`config.mk`:
```
export PLATFORM = asap7
export DESIGN_NAME = sys_reset_sequencer
export DESIGN_NICKNAME = d
export VERILOG_FILES = /design/src/rtl/sys_reset_sequencer_pkg.sv /design/src/rtl/reset_req_sync.sv /design/src/rtl/sys_reset_sequencer.sv
export SDC_FILE = /design/constraint.sdc
export NUM_CORES = 1
export LEC_CHECK = 0
export BUFFER_PORTS_ARGS = -buffer_cell BUFx4_ASAP7_75t_R
export CAP_MARGIN = 25
export CORE_ASPECT_RATIO = 1.2
export CORE_MARGIN = 1.5
export CORE_UTILIZATION = 41
export CORNER = BC
export CTS_CLUSTER_SIZE = 10
export DETAILED_ROUTE_END_ITERATION = 16
export PLACE_DENSITY = 0.62
export SLEW_MARGIN = 0
export SYNTH_ARGS = -nofsm -noshare
export SYNTH_HDL_FRONTEND = slang
export SYNTH_SLANG_ARGS = --single-unit
export TNS_END_PERCENT = 5
```
`constraint.sdc`:
```
# times in ps, capacitances in fF
create_clock -name clk -period 250 [get_ports clk]
set_input_delay 50 -clock clk [delete_from_list [all_inputs] [get_ports clk]]
set_output_delay 50 -clock clk [all_outputs]
set_load 2 [all_outputs]
```
`src/rtl/sys_reset_sequencer_pkg.sv`:
```
// Shared definitions for the system reset sequencer: FSM encoding,
// register map and cause-bit positions.
package sys_reset_sequencer_pkg;

    typedef enum logic [1:0] {
        ST_RESET   = 2'd0,
        ST_HOLD    = 2'd1,
        ST_RELEASE = 2'd2,
        ST_RUN     = 2'd3
    } state_e;

    localparam logic [1:0] REG_STATUS  = 2'd0;
    localparam logic [1:0] REG_CONTROL = 2'd1;
    localparam logic [1:0] REG_CAUSE   = 2'd2;
    localparam logic [1:0] REG_COUNT   = 2'd3;

    localparam int CAUSE_PLL  = 0;
    localparam int CAUSE_EXT  = 1;
    localparam int CAUSE_SOFT = 2;
    localparam int CAUSE_W    = 3;

    localparam logic [15:0] COUNT_MAX = 16'hFFFF;

endpackage

```
`src/rtl/reset_req_sync.sv`:
```
// Multi-flop synchronizer for an asynchronous reset request. It powers up
// reporting the request as present, so nothing is released until the input
// has been seen low for SYNC_STAGES clocks.
module reset_req_sync #(
    parameter int SYNC_STAGES = 2
) (
    input  logic clk,
    input  logic areset_n,
    input  logic req_async,
    output logic req_sync
);

    logic [SYNC_STAGES-1:0] sync_q;
    logic [SYNC_STAGES-1:0] sync_d;

    always_comb begin
        sync_d = {sync_q[SYNC_STAGES-2:0], req_async};
    end

    always_ff @(posedge clk or negedge areset_n) begin
        if (!areset_n) begin
            sync_q <= '1;
        end else begin
            sync_q <= sync_d;
        end
    end

    assign req_sync = sync_q[SYNC_STAGES-1];

endmodule

```
`src/rtl/sys_reset_sequencer.sv`:
```
// Staged reset generator: collapses PLL, board and soft requests into one
// request, then releases NUM_DOMAINS active-low resets in index order.
module sys_reset_sequencer
    import sys_reset_sequencer_pkg::*;
#(
    parameter int NUM_DOMAINS    = 3,
    parameter int SYNC_STAGES    = 2,
    parameter int HOLD_CYCLES    = 16,
    parameter int STAGGER_CYCLES = 8
) (
    input  logic                   clk,
    input  logic                   areset_n,
    input  logic                   pll_resetrequest,
    input  logic                   ext_reset_req,
    input  logic [1:0]             address,
    input  logic                   chipselect,
    input  logic                   write,
    input  logic                   read,
    input  logic [15:0]            writedata,
    output logic [15:0]            readdata,
    output logic [NUM_DOMAINS-1:0] reset_n_out,
    output logic                   ready
);

    localparam int HOLD_W = $clog2(HOLD_CYCLES + 1);
    localparam int STAG_W = $clog2(STAGGER_CYCLES + 1);
    localparam logic [HOLD_W-1:0] HOLD_LAST = HOLD_W'(HOLD_CYCLES - 1);
    localparam logic [STAG_W-1:0] STAG_LAST = STAG_W'(STAGGER_CYCLES - 1);

    logic pll_sync;
    logic ext_sync;
    logic soft_pulse;
    logic cause_w1c;
    logic req;
    logic unused_bus;

    state_e                 state_q, state_d;
    logic [HOLD_W-1:0]      hold_cnt_q, hold_cnt_d;
    logic [STAG_W-1:0]      stag_cnt_q, stag_cnt_d;
    logic [NUM_DOMAINS-1:0] reset_n_out_q, reset_n_out_d;
    logic                   ready_q, ready_d;
    logic [CAUSE_W-1:0]     cause_q, cause_d, cause_set;
    logic [15:0]            rst_count_q, rst_count_d;

    reset_req_sync #(.SYNC_STAGES(SYNC_STAGES)) u_pll_sync (
        .clk       (clk),
        .areset_n  (areset_n),
        .req_async (pll_resetrequest),
        .req_sync  (pll_sync)
    );

    reset_req_sync #(.SYNC_STAGES(SYNC_STAGES)) u_ext_sync (
        .clk       (clk),
        .areset_n  (areset_n),
        .req_async (ext_reset_req),
        .req_sync  (ext_sync)
    );

    assign soft_pulse = chipselect & write & (address == REG_CONTROL) & writedata[0];
    assign cause_w1c  = chipselect & write & (address == REG_CAUSE);
    assign req        = pll_sync | ext_sync | soft_pulse;
    assign unused_bus = ^{read, writedata[15:CAUSE_W]};

    always_comb begin
        state_d       = state_q;
        hold_cnt_d    = hold_cnt_q;
        stag_cnt_d    = stag_cnt_q;
        reset_n_out_d = reset_n_out_q;
        ready_d       = ready_q;
        rst_count_d   = rst_count_q;

        if (req) begin
            state_d       = ST_RESET;
            hold_cnt_d    = '0;
            stag_cnt_d    = '0;
            reset_n_out_d = '0;
            ready_d       = 1'b0;
            if (state_q == ST_RUN && rst_count_q != COUNT_MAX) begin
                rst_count_d = rst_count_q + 16'd1;
            end
        end else begin
            case (state_q)
                ST_RESET: begin
                    state_d    = ST_HOLD;
                    hold_cnt_d = '0;
                end
                ST_HOLD: begin
                    if (hold_cnt_q == HOLD_LAST) begin
                        state_d       = ST_RELEASE;
                        stag_cnt_d    = '0;
                        reset_n_out_d = NUM_DOMAINS'(1);
                    end else begin
                        hold_cnt_d = hold_cnt_q + 1'b1;
                    end
                end
                ST_RELEASE: begin
                    // Thermometer shift: bits can only ever rise in index order.
                    if (&reset_n_out_q) begin
                        state_d = ST_RUN;
                        ready_d = 1'b1;
                    end else if (stag_cnt_q == STAG_LAST) begin
                        stag_cnt_d    = '0;
                        reset_n_out_d = (reset_n_out_q << 1) | NUM_DOMAINS'(1);
                    end else begin
                        stag_cnt_d = stag_cnt_q + 1'b1;
                    end
                end
                ST_RUN: begin
                    ready_d = 1'b1;
                end
                default: begin
                    state_d = ST_RESET;
                end
            endcase
        end
    end

    // New sightings of a source win over a same-cycle clear.
    always_comb begin
        cause_set             = '0;
        cause_set[CAUSE_PLL]  = pll_sync;
        cause_set[CAUSE_EXT]  = ext_sync;
        cause_set[CAUSE_SOFT] = soft_pulse;
        cause_d = cause_w1c ? (cause_q & ~writedata[CAUSE_W-1:0]) : cause_q;
        cause_d = cause_d | cause_set;
    end

    always_ff @(posedge clk or negedge areset_n) begin
        if (!areset_n) begin
            state_q       <= ST_RESET;
            hold_cnt_q    <= '0;
            stag_cnt_q    <= '0;
            reset_n_out_q <= '0;
            ready_q       <= 1'b0;
            cause_q       <= '0;
            rst_count_q   <= '0;
        end else begin
            state_q       <= state_d;
            hold_cnt_q    <= hold_cnt_d;
            stag_cnt_q    <= stag_cnt_d;
            reset_n_out_q <= reset_n_out_d;
            ready_q       <= ready_d;
            cause_q       <= cause_d;
            rst_count_q   <= rst_count_d;
        end
    end

    always_comb begin
        readdata = '0;
        case (address)
            REG_STATUS: begin
                readdata[0]                = ready_q;
                readdata[2:1]              = state_q;
                readdata[8 +: NUM_DOMAINS] = reset_n_out_q;
            end
            REG_CAUSE: readdata[CAUSE_W-1:0] = cause_q;
            REG_COUNT: readdata              = rst_count_q;
            default:   readdata              = '0;
        endcase
    end

    assign reset_n_out = reset_n_out_q;
    assign ready       = ready_q;

endmodule

```
`asap7_excerpts/config.mk`:
```
# Excerpt of asap7/config.mk
# A value set with ?= is a default, which the design's own settings replace.
export DONT_USE_CELLS          = *x1p*_ASAP7* *xp*_ASAP7*
export DONT_USE_CELLS          += SDF* ICG*
export MIN_ROUTING_LAYER       ?= M2
export MIN_CLK_ROUTING_LAYER   ?= M4
export MAX_ROUTING_LAYER       ?= M7
```
`asap7_excerpts/tech.lef`:
```
# Excerpt of asap7/lef/asap7_tech_1x_201209.lef
LAYER M2
  TYPE ROUTING ;
  DIRECTION HORIZONTAL ;
  WIDTH 0.018 ;
  PITCH 0.045 0.036 ;
END M2
LAYER M3
  TYPE ROUTING ;
  DIRECTION VERTICAL ;
  PITCH 0.036 ;
  WIDTH 0.018 ;
END M3
LAYER M4
  TYPE ROUTING ;
  DIRECTION HORIZONTAL ;
  PITCH 0.048 ;
  WIDTH 0.024 ;
END M4
LAYER M5
  TYPE ROUTING ;
  DIRECTION VERTICAL ;
  PITCH 0.048 ;
  WIDTH 0.024 ;
END M5
LAYER M6
  TYPE ROUTING ;
  DIRECTION HORIZONTAL ;
  PITCH 0.064 ;
  WIDTH 0.032 ;
END M6
LAYER M7
  TYPE ROUTING ;
  DIRECTION VERTICAL ;
  PITCH 0.064 ;
  WIDTH 0.032 ;
  TYPE ROUTING ;
  DIRECTION VERTICAL ;
END M7
# Excerpt of asap7/lef/asap7sc7p5t_28_R_1x_220121a.lef
SITE asap7sc7p5t
  CLASS CORE ;
  SIZE 0.054 BY 0.270 ;
END asap7sc7p5t
```
`asap7_excerpts/setRC.tcl`:
```
# Excerpt of asap7/setRC.tcl
# Resistance in kohm and capacitance in fF, per um of wire. Final timing uses extracted values instead.
set_layer_rc -layer M2 -resistance 4.62311E-02 -capacitance 1.84542E-01
set_layer_rc -layer M3 -resistance 3.63251E-02 -capacitance 1.53955E-01
set_layer_rc -layer M4 -resistance 2.03083E-02 -capacitance 1.89434E-01
set_layer_rc -layer M5 -resistance 1.93005E-02 -capacitance 1.71593E-01
set_layer_rc -layer M6 -resistance 1.18619E-02 -capacitance 1.76146E-01
set_layer_rc -layer M7 -resistance 1.25311E-02 -capacitance 1.47030E-01
set_wire_rc -signal -resistance 3.23151E-02 -capacitance 1.73323E-01
set_wire_rc -clock -resistance 5.13971E-02 -capacitance 1.44549E-01
```
`asap7_excerpts/cells.lib`:
```
/* Parts of the Liberty data used for synthesis and timing (excerpt, values as in the source).
   Cells: for some kinds of gate, the type with the most total area after synthesis of the first
   run. It also covers part of the worst setup path after layout of the first run. Delay tables are
   given for some arcs of that path, cut to the rows and columns near its slews and loads. The other
   tables are samples, cut to their first index points. All files have the units and conditions of
   the first. Everything else is left out. */
/* asap7/lib/NLDM/asap7sc7p5t_AO_RVT_FF_nldm_211120.lib.gz */
library (asap7sc7p5t_AO_RVT_FF_nldm_211120) {
  delay_model : table_lookup;
  capacitive_load_unit (1,ff);
  leakage_power_unit : "1pW";
  time_unit : "1ps";
  voltage_unit : "1V";
  nom_temperature : 0;
  nom_voltage : 0.77;
  operating_conditions (PVT_0P77V_0C) {
    process : 1;
    temperature : 0;
    voltage : 0.77;
  }
  cell (AO21x1_ASAP7_75t_R) {
    area : 0.08748;
    leakage_power () {
      value : 82.0151;
    }
    pin (Y) {
      direction : output;
      function : "(A1 * A2) + (B)";
    }
    pin (A1) {
      direction : input;
      capacitance : 0.620008;
      rise_capacitance : 0.620008;
      fall_capacitance : 0.611597;
    }
    pin (A2) {
      direction : input;
      capacitance : 0.634173;
      rise_capacitance : 0.634173;
      fall_capacitance : 0.634001;
    }
    pin (B) {
      direction : input;
      capacitance : 0.634463;
      rise_capacitance : 0.626818;
      fall_capacitance : 0.634463;
    }
  }
}
/* asap7/lib/NLDM/asap7sc7p5t_SIMPLE_RVT_FF_nldm_211120.lib.gz */
library (asap7sc7p5t_SIMPLE_RVT_FF_nldm_250407) {
  lu_table_template (delay_template_7x7) {
    variable_1 : input_net_transition;
    variable_2 : total_output_net_capacitance;
  }
  cell (OR3x2_ASAP7_75t_R) {
    area : 0.10206;
    pin (Y) {
      direction : output;
      function : "(A) + (B) + (C)";
      timing () {
        related_pin : "C";
        timing_sense : positive_unate;
        timing_type : combinational;
        cell_fall (delay_template_7x7) {
          index_1 ("10, 20");
          index_2 ("1.44, 2.88, 5.76");
          values ( \
            "25.3237, 28.2422, 32.9567", \
            "27.023, 29.9376, 34.6591" \
          );
        }
      }
    }
    pin (A) {
      direction : input;
      capacitance : 0.654571;
      rise_capacitance : 0.654571;
      fall_capacitance : 0.653536;
    }
    pin (B) {
      direction : input;
      capacitance : 0.613134;
      rise_capacitance : 0.601292;
      fall_capacitance : 0.613134;
    }
    pin (C) {
      direction : input;
      capacitance : 0.643408;
      rise_capacitance : 0.630368;
      fall_capacitance : 0.643408;
    }
  }
  cell (OR4x1_ASAP7_75t_R) {
    area : 0.10206;
    pin (Y) {
      direction : output;
      function : "(A) + (B) + (C) + (D)";
      timing () {
        related_pin : "D";
        timing_sense : positive_unate;
        timing_type : combinational;
        cell_fall (delay_template_7x7) {
          index_1 ("20, 40, 80");
          index_2 ("1.44, 2.88");
          values ( \
            "30.6621, 35.3639", \
            "33.0999, 37.8695", \
            "36.5843, 41.473" \
          );
        }
      }
    }
    pin (A) {
      direction : input;
      capacitance : 0.65693;
      rise_capacitance : 0.65693;
      fall_capacitance : 0.65538;
    }
    pin (B) {
      direction : input;
      capacitance : 0.613645;
      rise_capacitance : 0.602144;
      fall_capacitance : 0.613645;
    }
    pin (C) {
      direction : input;
      capacitance : 0.612334;
      rise_capacitance : 0.599666;
      fall_capacitance : 0.612334;
    }
    pin (D) {
      direction : input;
      capacitance : 0.630443;
      rise_capacitance : 0.61667;
      fall_capacitance : 0.630443;
    }
  }
  cell (OR5x1_ASAP7_75t_R) {
    area : 0.11664;
    pin (Y) {
      direction : output;
      function : "(A) + (B) + (C) + (D) + (E)";
      timing () {
        related_pin : "D";
        timing_sense : positive_unate;
        timing_type : combinational;
        cell_fall (delay_template_7x7) {
          index_1 ("20, 40");
          index_2 ("2.88, 5.76");
          values ( \
            "41.9195, 50.4247", \
            "44.7668, 53.2798" \
          );
        }
      }
      timing () {
        related_pin : "E";
        timing_sense : positive_unate;
        timing_type : combinational;
        cell_fall (delay_template_7x7) {
          index_1 ("10, 20");
          index_2 ("0.72, 1.44, 2.88");
          values ( \
            "32.3439, 35.5111, 40.6736", \
            "33.7983, 36.968, 42.1233" \
          );
        }
      }
    }
    pin (A) {
      direction : input;
      capacitance : 0.56734;
      rise_capacitance : 0.56734;
      fall_capacitance : 0.565436;
    }
    pin (B) {
      direction : input;
      capacitance : 0.522478;
      rise_capacitance : 0.511084;
      fall_capacitance : 0.522478;
    }
    pin (C) {
      direction : input;
      capacitance : 0.520474;
      rise_capacitance : 0.508527;
      fall_capacitance : 0.520474;
    }
    pin (D) {
      direction : input;
      capacitance : 0.52088;
      rise_capacitance : 0.508005;
      fall_capacitance : 0.52088;
    }
    pin (E) {
      direction : input;
      capacitance : 0.561649;
      rise_capacitance : 0.547954;
      fall_capacitance : 0.561649;
    }
  }
  cell (XOR2x2_ASAP7_75t_R) {
    area : 0.16038;
    cell_leakage_power : 157.72;
    leakage_power () {
      value : 157.72;
    }
    pin (Y) {
      direction : output;
      function : "(A * !B) + (!A * B)";
      timing () {
        related_pin : "B";
        timing_sense : non_unate;
        timing_type : combinational;
        cell_rise (delay_template_7x7) {
          index_1 ("10, 20, 40");
          index_2 ("1.44, 2.88, 5.76");
          values ( \
            "25.3921, 28.0178, 32.4869", \
            "28.3523, 30.9757, 35.4471", \
            "32.7811, 35.3928, 39.8584" \
          );
        }
      }
    }
    pin (A) {
      direction : input;
      capacitance : 0.995826;
      rise_capacitance : 0.918719;
      fall_capacitance : 0.995826;
    }
    pin (B) {
      direction : input;
      capacitance : 1.08174;
      rise_capacitance : 1.08174;
      fall_capacitance : 1.0752;
    }
  }
}
/* asap7/lib/NLDM/asap7sc7p5t_SEQ_RVT_FF_nldm_220123.lib */
library (asap7sc7p5t_SEQ_RVT_FF_nldm_220123) {
  lu_table_template (delay_template_7x7) {
    variable_1 : input_net_transition;
    variable_2 : total_output_net_capacitance;
  }
  power_lut_template (passive_power_template_7x1) {
    variable_1 : input_transition_time;
  }
  cell (DFFASRHQNx1_ASAP7_75t_R) {
    area : 0.37908;
    leakage_power () {
      value : 190.671;
    }
    pin (QN) {
      direction : output;
      function : "IQN";
      timing () {
        related_pin : "CLK";
        timing_sense : non_unate;
        timing_type : rising_edge;
        cell_fall (delay_template_7x7) {
          index_1 ("20, 40");
          index_2 ("1.44, 2.88, 5.76, 11.52");
          values ( \
            "44.7739, 51.0991, 60.73, 76.2625", \
            "48.9207, 55.2367, 64.8754, 80.4174" \
          );
        }
      }
    }
    pin (CLK) {
      direction : input;
      capacitance : 0.503152;
      rise_capacitance : 0.503152;
      fall_capacitance : 0.502958;
      internal_power () {
        when : "(!D * !RESETN * !SETN * !QN)";
        rise_power (passive_power_template_7x1) {
          index_1 ("5, 10, 20");
          values ( \
            "0.3345, 0.32966, 0.324972" \
          );
        }
      }
    }
    pin (D) {
      direction : input;
      capacitance : 0.623429;
      rise_capacitance : 0.623429;
      fall_capacitance : 0.620511;
    }
    pin (RESETN) {
      direction : input;
      capacitance : 0.802909;
      rise_capacitance : 0.802909;
      fall_capacitance : 0.800303;
    }
    pin (SETN) {
      direction : input;
      capacitance : 1.16446;
      rise_capacitance : 1.16211;
      fall_capacitance : 1.16446;
    }
    ff (IQN,IQNN) {
      clear : "!SETN";
      clocked_on : "CLK";
      next_state : "!D";
      preset : "!RESETN";
    }
  }
}
```
# Word-level counts from Yosys, hierarchy flattened
# Index checks and enable logic that the tools add are counted.
# totals
reg_bits	38
input_bits	25
out_inout_bits	20
wordCells	74
# classes
addsub	3
n_eq_ne	14
n_mux	25
bitwise_logic	9
n_reduce_logical	14
# op_table
cell	n
5-bit two-way mux	4
16-bit by 1-bit adder with 16-bit output, second input constant	1
4-bit two-way mux	4
16-bit != test, second input constant	1
3-bit two-way mux	5
3-bit != test, second input constant	5
3-bit case mux with 2 select lines	2
5-bit case mux with 2 select lines	1
3-bit case mux with 3 select lines	1
3-bit AND reduction	3
3-bit nonzero test	3
2-bit equality test, second input constant	4
4-bit case mux with 2 select lines	1
2-bit two-way mux	3
2-bit case mux with 3 select lines	1
2-bit AND reduction	3
5-bit by 1-bit adder with 5-bit output, second input constant	1
5-bit by 4-bit equality test with 1-bit output, second input constant	1
4-bit by 1-bit adder with 4-bit output, second input constant	1
1-bit AND	4
2-bit by 1-bit equality test with 1-bit output, second input constant	2
4-bit by 3-bit equality test with 1-bit output, second input constant	1
2-bit zero test	2
4-bit AND reduction	1
8 further kinds	10

# Longest topological paths before layout
# Gate-level depths: netlist of the first run.
# depth
word_depth	6
depth_mapped	7
ltp_nobuf	5

# Cells and area by module
# From an unflattened synthesis of the first run, not the netlist that was laid out.
# hier_totals
cells_unflattened	206
area_unflattened_um2	30.676
# modules_own_cells
mod	instances	cells_per_inst	area_per_inst_um2	seq_area_each_um2
sys_reset_sequencer	1	196	28.781	12.889
reset_req_sync	2	5	0.948	0.758

# Worst setup path before layout of the first run
# Ideal clock, no wire load.
# synth_path
kind	reg2reg
start	register rst_count_q[0]
end	register rst_count_q[11]
setup_ps	14.7
arrival_ps	216.8
required_time_ps	235.3
setup_slack_ps	18.5
path_stages_with_launch	6
path_buffers	0
period_less_slack_ps	231.5
path_cell_list	DFFASRHQNx1 OR5x1 OR4x1 OR5x1 OR3x2 XOR2x2
# synth_via
elab_chain_cells	3
elab_cells_between_ends	4
classes_between	add/sub (1); eq/ne (1); reduce/logical (2)
# synth_lines
element	line_no	rtl
from (decl)	sys_reset_sequencer.sv:43	logic [15:0] rst_count_q, rst_count_d;
from (signal assigned)	sys_reset_sequencer.sv:144	rst_count_q <= rst_count_d;
parallel branches: the longest is 3 deep, another holds 16-bit by 1-bit adder with 16-bit output	-	
# Several ways; the timed one is not identified.
# A chain may end at the register's enable or synchronous reset.

# Worst setup path in the final report of the first run
# layout_path
start	register rst_count_q[4]
end	register rst_count_q[11]
# Same word-level chain as after synthesis.

# Cells and area after synthesis of the first run, for the excerpt's cell types
# synth_cells_by_type
cell_type	n	total_area_um2
DFFASRHQNx1	38	14.405
XOR2x2	11	1.764
AO21x1	17	1.487
OR4x1	11	1.123
OR5x1	3	0.350
OR3x2	2	0.204
other types (23)	115	10.293
all cells	197	29.627

# Cell delays on the worst setup path of the routed design of the first run
# Loads are pin plus wire capacitance. Wire resistance can move a delay away from a plain table lookup.
# layout_path_start
kind	reg2reg
launch_clk_at_ps	38.4
# layout_arcs
cell_type	pins	edges	input_wire_delay_ps	in_slew_ps	output_load_fF	arc_delay_ps	out_arrival_ps
DFFASRHQNx1	CLK to QN	rise to fall	0.0	24.1	2.90	51.9	90.3
OR5x1	D to Y	fall to fall	0.2	27.3	3.72	45.2	135.7
OR4x1	D to Y	fall to fall	0.6	27.9	2.35	34.5	170.7
OR5x1	E to Y	fall to fall	0.3	19.3	1.89	38.4	209.5
OR3x2	C to Y	fall to fall	0.1	18.2	1.71	27.3	236.8
XOR2x2	B to Y	fall to rise	0.1	11.7	0.75	24.6	261.5
# layout_path_end
arrival_ps	261.6
required_time_ps	278.0
setup_slack_ps	16.5

==> results.json, run 1 <==
{
  "placement_rows": 34,
  "cts.sinks": 38,
  "critical_path.startpoint_type": "flop",
  "ys_seq_elements": 38,
  "postCtsResizedCells": 0,
  "post-cts-setup-buffer-count": 0,
  "clock_latency_ps": 40,
  "grt_setup_unrepaired": "no",
  "slew_headroom_pct": 74.6,
  "arrival_ps": 262,
  "largest_family_of_logic_cells_by_synthesized_area": "simple AND/OR/NAND/NOR gates",
  "grt_start_max_net_pins": 39,
  "dieArea_sq_um": 132,
  "synth_xor_xnor_area_share_pct": 7.04,
  "max_clock_freq_ghz": 4.28,
  "clk_path_buf_depth": 2,
  "timing.hold.ws_ps": 11.8,
  "drt_drc_violations_left": 0,
  "layout-area-overhead-vs-synth_pct": 25.5,
  "boundaryPins": 45,
  "critPathLaunch": "rst_count_q[4]",
  "drt_wl_total_microns": 509,
  "p_per_area_nw_per_um2": 9160,
  "detailedPlace.worstSlack_ps": 20.2,
  "drt_first_iter_violations": 69,
  "synth.lib_cells_used.distinct": 29,
  "syn-mean-instance-area_sq_um": 0.150,
  "worst_pin_slew_ps": 81.4,
  "worst_setup_hold_path_clk_slew_ps": 25,
  "detail_route.first_pass.iterations": 2,
  "drt-vias-per-instance": 5.93,
  "gr-total-overflow": 0,
  "layout.nets": 295,
  "place_congestion": 0.516,
  "initial_utilization_pct": 41.8,
  "final_cell_mix": "38 x DFFASRHQNx1, 38 x TIEHIx1, 30 x BUFx4, 22 x INVx1, 17 x AO21x1",
  "slew_viol_final": 0,
  "synthesis.yosys.warnings": 1,
  "timing.clock.skew_ps": 4.38,
  "diodes": 0,
  "setup_tns_ps": 0,
  "min_path_type": "primary input to flop",
  "dp_hpwl_microns": 392,
  "synth-compound-area-share_pct": 14.7,
  "r2r-end": "rst_count_q[11]",
  "endpoint_kind": "flop",
  "power.static_leakage_uw": 0.0179,
  "numCtsBuffers": 5,
  "postRouteAntennaNets": 0,
  "synth_seq_area_share_pct": 48.6,
  "r2r_setup_slack_ps": 16,
  "timing.critical_path.to": "rst_count_q[11]",
  "total_power_uw": 341,
  "status": "finished clean",
  "groute.usage.overall_pct": 5.05,
  "finalCritPeriodShare_pct": 93.4,
  "cp_data_required_time_ps": 278,
  "rr_worst_depth": 5,
  "critical_path_class": "flop to flop",
  "worst_path_max_fanout": 5,
  "postCtsHoldBufs": 0,
  "chipHeight_microns": 12.3,
  "core_area_sq_um": 70.9,
  "period_needed_ps": 234,
  "grt_pass1_wl_microns": 851,
  "die_width_microns": 10.8,
  "r2r_start": "rst_count_q[4]",
  "netlist_instances": 197,
  "final_core_util_pct": 52.5,
  "synth_adder_area_share_pct": 0,
  "vias": 2011,
  "finalHoldViolCount": 0,
  "ctsRootBufferMaster": "BUFx2",
  "final_critical_path_setup_slack_ps": 16.5,
  "vdd_drop_max_mv": 3.18,
  "grt_pass1_vias": 1939,
  "finalSetupViolations": 0,
  "port_buffers": 30,
  "number_of_violations_of_the_max_capacitance_limit": 0,
  "post_synth_and_or_nand_nor_area_fraction_pct": 24.5,
  "layout-drive-gt1-share_pct": 30.6,
  "cts-htree-levels": 2,
  "wire_per_inst_microns": 1.50,
  "cts_tree": "done",
  "post_synth_instance_area_sq_um": 29.6
}
==> critical path, cell delays in order (launching register included) <==
cell,delay [ps]
DFFASRHQNx1,52
OR5x1,45
OR4x1,34
OR5x1,38
OR3x2,27
XOR2x2,25
==> flip-flops by register name, summed over array words and instances (netlist names) <==
name,cells
rst_count_q,16
hold_cnt_q,5
stag_cnt_q,4
cause_q,3
reset_n_out,3
state_q,2
u_ext_sync.sync_q,2
u_pll_sync.sync_q,2
ready,1
==> cell type report <==
class                   instances  area, sq um
clock buffers                   8        0.846
fillers                       405         33.7
inverters                      22        0.962
multi-input cells             129         13.7
flip-flops and latches         38         14.4
well taps                      68         1.98
tie cells                      38         1.66
repair buffers                 36         3.65
==> metrics by stage <==
step / cell area [sq um] / std cells
2_1_floorplan: 31.2 / 234
3_3_place_gp: 36.3 / 331
3_5_place_dp: 36.3 / 331
4_1_cts: 37.2 / 339
5_1_grt: 37.2 / 339
6_report: 37.2 / 339
==> how the worst min path moves through the flow <==
| stage | startpoint | to | slack [ps] | cells past startpoint |
|---|---|---|---|---|
| global placement | u_ext_sync.sync_q[0] | u_ext_sync.sync_q[1] | 31 | 1 |
| global route | ext_reset_req | u_ext_sync.sync_q[0] | 9 | 1 |
| CTS | ext_reset_req | u_ext_sync.sync_q[0] | 11 | 1 |
| finish | ext_reset_req | u_ext_sync.sync_q[0] | 12 | 1 |
| floorplan | areset_n | u_ext_sync.sync_q[0] | 24 | 0 |
| detailed placement | u_ext_sync.sync_q[0] | u_ext_sync.sync_q[1] | 32 | 1 |
==> report_power, final <==
group | total (uW) | switching [uW] | internal [uW]
combinational | 44.7 | 26.5 | 18.2
sequential | 145 | 3.09 | 142
clock | 151 | 74.0 | 76.9
==> cells by family (layout without fill, tap and decap cells) <==
kind of cell,count (synthesis),after routing
AND/OR/NAND/NOR,78,78
AO/OA/AOI/OAI,38,38
flip-flops,38,38
buffers and inverters,29,66
XOR/XNOR,13,13
other,1,38
==> per-layer routing <==
metal | vias to the layer above | track usage [%] | wire (microns)
M1 | 779 | - | -
M2 | 1133 | 10.1 | 194
M3 | 81 | 10.7 | 273
M4 | 18 | 1.90 | 23
M5 | 0 | 1.72 | 17
M6 | 0 | 0 | 0
M7 | - | 0 | 0
==> synth_stat cells <==
cell type / n / area [sq um]
OR3x2: 2 / 0.204
XOR2x2: 11 / 1.76
AO21x1: 17 / 1.49
OA211x2: 2 / 0.233
NAND2x1: 10 / 0.875
AND5x1: 1 / 0.117
DFFASRHQNx1: 38 / 14.4
BUFx2: 6 / 0.437
INVx1: 22 / 0.962
AOI221x1: 1 / 0.204
AND4x1: 3 / 0.306
OAI21x1: 3 / 0.350
OR3x1: 12 / 1.05
AO31x2: 1 / 0.233
OAI22x1: 6 / 0.875
AND2x2: 12 / 1.05
AO32x1: 1 / 0.117
OR5x1: 3 / 0.350
OA21x2: 4 / 0.408
NOR3x1: 1 / 0.160
TIEHIx1: 1 / 0.0437
XNOR2x2: 2 / 0.321
AND3x1: 4 / 0.350
OR2x2: 4 / 0.350
OR4x1: 11 / 1.12
OA31x2: 1 / 0.219
NOR2x1: 15 / 1.31
BUFx3: 1 / 0.0875
AOI21x1: 2 / 0.233
Note: power is estimated with default switching activity, not from simulation.
==> run 2: changes to the inputs <==
--- a/config.mk
+++ b/config.mk
@@ -8,12 +8,13 @@
 export BUFFER_PORTS_ARGS = -buffer_cell BUFx4_ASAP7_75t_R
 export CAP_MARGIN = 25
 export CORE_ASPECT_RATIO = 1.2
-export CORE_MARGIN = 1.5
+export CORE_MARGIN = 1
 export CORE_UTILIZATION = 41
 export CORNER = BC
 export CTS_CLUSTER_SIZE = 10
 export DETAILED_ROUTE_END_ITERATION = 16
 export PLACE_DENSITY = 0.62
+export REMOVE_ABC_BUFFERS = 1
 export SLEW_MARGIN = 0
 export SYNTH_ARGS = -nofsm -noshare
 export SYNTH_HDL_FRONTEND = slang
==> run 2 against run 1 <==
Against the previous run:
- wire length decreased by 1.6%
- clock power down 29%
- total power down 13%
- largest power group is now registers
==> results.json, run 2 (synthesis results as in run 1) <==
{
  "initial_utilization_pct": 41.8,
  "grt_start_max_net_pins": 39,
  "postRouteAntennaNets": 0,
  "layout-area-overhead-vs-synth_pct": 25.3,
  "min_path_type": "primary input to flop",
  "post_dp_cell_area_sq_um": 36.6,
  "p_per_area_nw_per_um2": 7980,
  "status": "finished clean",
  "routedLengthm2_microns": 182,
  "crit_family": "simple AND/OR/NAND/NOR gates",
  "regMostFlops": "rst_count_q",
  "cts-htree-levels": 2,
  "r2r_setup_slack_ps": 20,
  "place_congestion": 0.513,
  "port_buffers": 30,
  "layout.filler_cells": 407,
  "dp_hpwl_microns": 382,
  "power.static_leakage_uw": 0.0180,
  "critical_path_class": "flop to flop",
  "ctsRootBufferMaster": "BUFx2",
  "postCtsHoldBufs": 0,
  "layout.nets": 298,
  "cts_tree": "done",
  "critical_path.max_stage_delay_ps": 46,
  "drt_wl_total_microns": 501,
  "cts.sinks": 38,
  "worst_path_max_fanout": 12,
  "worst_pin_slew_ps": 76.7,
  "arrival_ps": 255,
  "cp_data_required_time_ps": 275,
  "die_width_microns": 9.76,
  "number_of_violations_of_the_max_capacitance_limit": 0,
  "setup_tns_ps": 0,
  "endpoint_kind": "flop",
  "dieArea_sq_um": 110,
  "finalCritPeriodShare_pct": 91.8,
  "period_needed_ps": 230,
  "finalSetupViolations": 0,
  "largestRegisters": "rst_count_q: 16 flops, hold_cnt_q: 5 flops, stag_cnt_q: 4 flops",
  "drt_drc_violations_left": 0,
  "grt_pass1_vias": 1994,
  "core_area_sq_um": 70.9,
  "clk_path_buf_depth": 2,
  "boundaryPins": 45,
  "groute.usage.overall_pct": 6.09,
  "critical_path.startpoint_type": "flop",
  "cp_num_buf_inv": 0,
  "drt-vias-per-instance": 5.75,
  "postCtsResizedCells": 0,
  "wire_per_inst_microns": 1.47,
  "cell_chain_critical_path": "OR5x1, OR4x1, NOR2x1, OR5x1, XOR2x2",
  "slew_viol_final": 0,
  "clock_latency_ps": 38,
  "final_cell_mix": "38 x DFFASRHQNx1, 38 x TIEHIx1, 30 x BUFx4, 22 x INVx1, 17 x AO21x1",
  "placement_rows": 34,
  "grt_pass1_wl_microns": 864,
  "max_clock_freq_ghz": 4.36,
  "cp_common_cell": "OR5x1",
  "post-cts-setup-buffer-count": 0,
  "vias": 1961,
  "drt_first_iter_violations": 41,
  "layout.cell_area.non_filler_sq_um": 37.1,
  "largest_register_ffs": 16,
  "m4RoutedLength_microns": 29,
  "gr-total-overflow": 0,
  "numCtsBuffers": 5,
  "slew_headroom_pct": 76.0,
  "diodes": 0,
  "finalHoldViolCount": 0,
  "timing.clock.skew_ps": 3.11,
  "layout-drive-gt1-share_pct": 31.1,
  "worst_setup_hold_path_clk_slew_ps": 24,
  "detail_route.first_pass.iterations": 3,
  "top_layer": "M5",
  "wl_m3_microns": 268,
  "grt_setup_unrepaired": "no",
  "chipHeight_microns": 11.3,
  "vdd_drop_max_mv": 1.87,
  "critPathSlowestCell": "DFFASRHQNx1"
}
run 2: changes by cell type in the layout (fill, tap and decap cells not counted):
cell    change
BUFx12      -1
BUFx3       +3
BUFx8       -1
BUFx2       +1
run 2: final cells by class:
| type | count | area, sq um | area share (%) |
|---|---|---|---|
| tie | 38 | 1.66 | 4.48 |
| multi-input combinational | 129 | 13.7 | 36.9 |
| sequential | 38 | 14.4 | 38.8 |
| timing repair buffer | 39 | 3.91 | 10.5 |
| clock buffer | 7 | 0.510 | 1.37 |
| tap | 68 | 1.98 | 5.34 |
| inverter | 22 | 0.962 | 2.59 |
run 2: stage by stage:
step / total power (uW) / hold WS (ps) / cells / setup slack [ps] / utilization [%]
5_1_grt: 309 / 9.87 / 341 / 12.5 / 52.4
2_1_floorplan: 175 / 24.2 / 227 / 18.4 / -
6_report: 296 / 14.0 / 341 / 20.4 / 52.4
3_3_place_gp: 194 / 31.0 / 334 / 24.5 / 51.6
4_1_cts: 299 / 12.6 / 341 / 19.6 / 52.4
3_5_place_dp: 195 / 31.2 / 334 / 24.1 / 51.6
run 2: power by group:
group	switching [uW]	internal, uW
Combinational	26.5	17.8
Sequential	3.06	142
Clock	69.4	37.2
run 2: routing by layer:
| layer | global-route usage (%) | vias up |
|---|---|---|
| M5 | 2.31 | 0 |
| M7 | 0 | - |
| M1 | - | 784 |
| M2 | 11.5 | 1085 |
| M4 | 1.96 | 20 |
| M3 | 13.8 | 72 |
| M6 | 0 | 0 |
run 2: path summary, 6_finish.rpt:
path | cells after the start | endpoint | start
max | 5 | rst_count_q[7] | rst_count_q[4]
min | 1 | u_pll_sync.sync_q[0] | pll_resetrequest
max reg2reg | 5 | rst_count_q[7] | rst_count_q[4]
min reg2reg | 1 | u_ext_sync.sync_q[1] | u_ext_sync.sync_q[0]
max in group asynchronous | 1 | u_pll_sync.sync_q[1] | areset_n
min in group asynchronous | 1 | rst_count_q[14] | areset_n
==> run 3: changes to the inputs <==
--- a/config.mk
+++ b/config.mk
@@ -5,7 +5,7 @@
 export SDC_FILE = /design/constraint.sdc
 export NUM_CORES = 1
 export LEC_CHECK = 0
-export BUFFER_PORTS_ARGS = -buffer_cell BUFx4_ASAP7_75t_R
+export BUFFER_PORTS_ARGS = -buffer_cell BUFx2_ASAP7_75t_R
 export CAP_MARGIN = 25
 export CORE_ASPECT_RATIO = 1.2
 export CORE_MARGIN = 1
==> run 3 against run 2 <==
Against the previous run:
- sequential power hardly changed
- critical path depth stayed put
- combinational power fell by 6.8%
- wire length grew 1.6%
- sequential share of layout area increased by 1.1 points
- clock skew grew 0.12 ps
==> results.json, run 3 (synthesis results as in run 1) <==
{
  "status": "finished clean",
  "vias": 1942,
  "slew_headroom_pct": 77.8,
  "layout.cell_area.non_filler_sq_um": 36.1,
  "ctsRootBufferMaster": "BUFx2",
  "max_clock_freq_ghz": 4.16,
  "grt_pass1_vias": 1984,
  "cts-htree-levels": 2,
  "layout.cells.non_filler": 338,
  "power.static_leakage_uw": 0.0167,
  "layout-drive-gt1-share_pct": 30.4,
  "wire_per_inst_microns": 1.51,
  "drt_first_iter_violations": 27,
  "grt_setup_unrepaired": "no",
  "cts_tree": "done",
  "grt_pass1_wl_microns": 847,
  "critical_path_class": "flop to flop",
  "setup_tns_ps": 0,
  "critical_path.startpoint_type": "flop",
  "layout.nets": 296,
  "endpoint_kind": "flop",
  "largest_register_ffs": 16,
  "post_dp_cell_area_sq_um": 35.6,
  "diodes": 0,
  "postCtsResizedCells": 0,
  "final_core_util_pct": 50.9,
  "clk_path_buf_depth": 2,
  "place.detailed.instances": 332,
  "chipHeight_microns": 11.3,
  "postCtsHoldBufs": 0,
  "post-cts-setup-buffer-count": 0,
  "detailedPlace.worstSlack_ps": 15.4,
  "largestRegisters": "rst_count_q: 16 flops, hold_cnt_q: 5 flops, stag_cnt_q: 4 flops",
  "slew_viol_final": 0,
  "finalSetupViolations": 0,
  "p_per_area_nw_per_um2": 8350,
  "port_buffers": 30,
  "initial_utilization_pct": 41.8,
  "regMostFlops": "rst_count_q",
  "dieArea_sq_um": 110,
  "drt_drc_violations_left": 0,
  "core_area_sq_um": 70.9,
  "finalCritPeriodShare_pct": 96.1,
  "timing.clock.skew_ps": 3.23,
  "layout-area-overhead-vs-synth_pct": 21.8,
  "die_width_microns": 9.76,
  "final_critical_path_setup_slack_ps": 9.64,
  "worst_setup_hold_path_clk_slew_ps": 24,
  "boundaryPins": 45,
  "placement_rows": 34,
  "postRouteAntennaNets": 0,
  "arrival_ps": 267,
  "final_cell_mix": "38 x DFFASRHQNx1, 38 x TIEHIx1, 35 x BUFx2, 22 x INVx1, 17 x AO21x1",
  "dp_hpwl_microns": 391,
  "drt_wl_total_microns": 509,
  "cp_data_required_time_ps": 277,
  "worst_path_max_fanout": 12,
  "period_needed_ps": 240,
  "place_congestion": 0.529,
  "r2r_setup_slack_ps": 10,
  "detail_route.first_pass.iterations": 3,
  "vdd_drop_max_mv": 2.18,
  "min_path_type": "primary input to flop",
  "number_of_violations_of_the_max_capacitance_limit": 0,
  "grt_start_max_net_pins": 21,
  "numCtsBuffers": 5,
  "gr-total-overflow": 0,
  "drt-vias-per-instance": 5.75,
  "worst_pin_slew_ps": 71.2,
  "cts.sinks": 38,
  "clock_latency_ps": 39,
  "groute.usage.overall_pct": 6.04,
  "layout.filler_cells": 419,
  "finalHoldViolCount": 0
}
[run 3: cell count changes in the layout (fill, tap and decap cells not counted), sizes merged]
cell / change
BUF: -3
[run 3: final cells by class]
cell class / count / area [sq um] / area share (%)
clock buffer: 6 / 0.539 / 1.49
inverter: 22 / 0.962 / 2.67
multi-input combinational: 129 / 13.7 / 37.9
sequential: 38 / 14.4 / 39.9
timing repair buffer: 37 / 2.86 / 7.92
tap: 68 / 1.98 / 5.49
tie: 38 / 1.66 / 4.60
[run 3: per-layer routing]
layer | global-route usage, % | wire length, microns
M7 | 0 | 0
M6 | 0 | 0
M5 | 2.39 | 21
M4 | 1.99 | 28
M3 | 14.1 | 276
M2 | 10.9 | 183
[run 3: where the power goes]
group	switching, uW	internal (uW)
Clock	69.6	45.1
Sequential	3.17	142
Combinational	26.6	14.8
Total	99.4	202
[run 3: worst max-delay path: stages (launching register included)]
cell         delay, ps
DFFASRHQNx1         53
OR5x1               46
OR4x1               36
NOR2x1              35
OR5x1               30
XOR2x2              24
[run 3: through the flow]
step | total power, uW | hold slack (ps)
6_report | 301 | 8.54
5_1_grt | 314 | 5.47
4_1_cts | 303 | 7.88
3_5_place_dp | 192 | 32.0
3_3_place_gp | 191 | 31.0
2_1_floorplan | 175 | 24.2
[run 3: worst paths after layout]
path                                       from                    to  depth (start not counted)
setup / recovery                 rst_count_q[4]        rst_count_q[7]                          5
hold / removal                    ext_reset_req  u_ext_sync.sync_q[0]                          1
setup reg to reg                 rst_count_q[4]        rst_count_q[7]                          5
hold reg to reg            u_ext_sync.sync_q[0]  u_ext_sync.sync_q[1]                          1
max in group asynchronous              areset_n        reset_n_out[2]                          2
min in group asynchronous              areset_n       rst_count_q[14]                          1
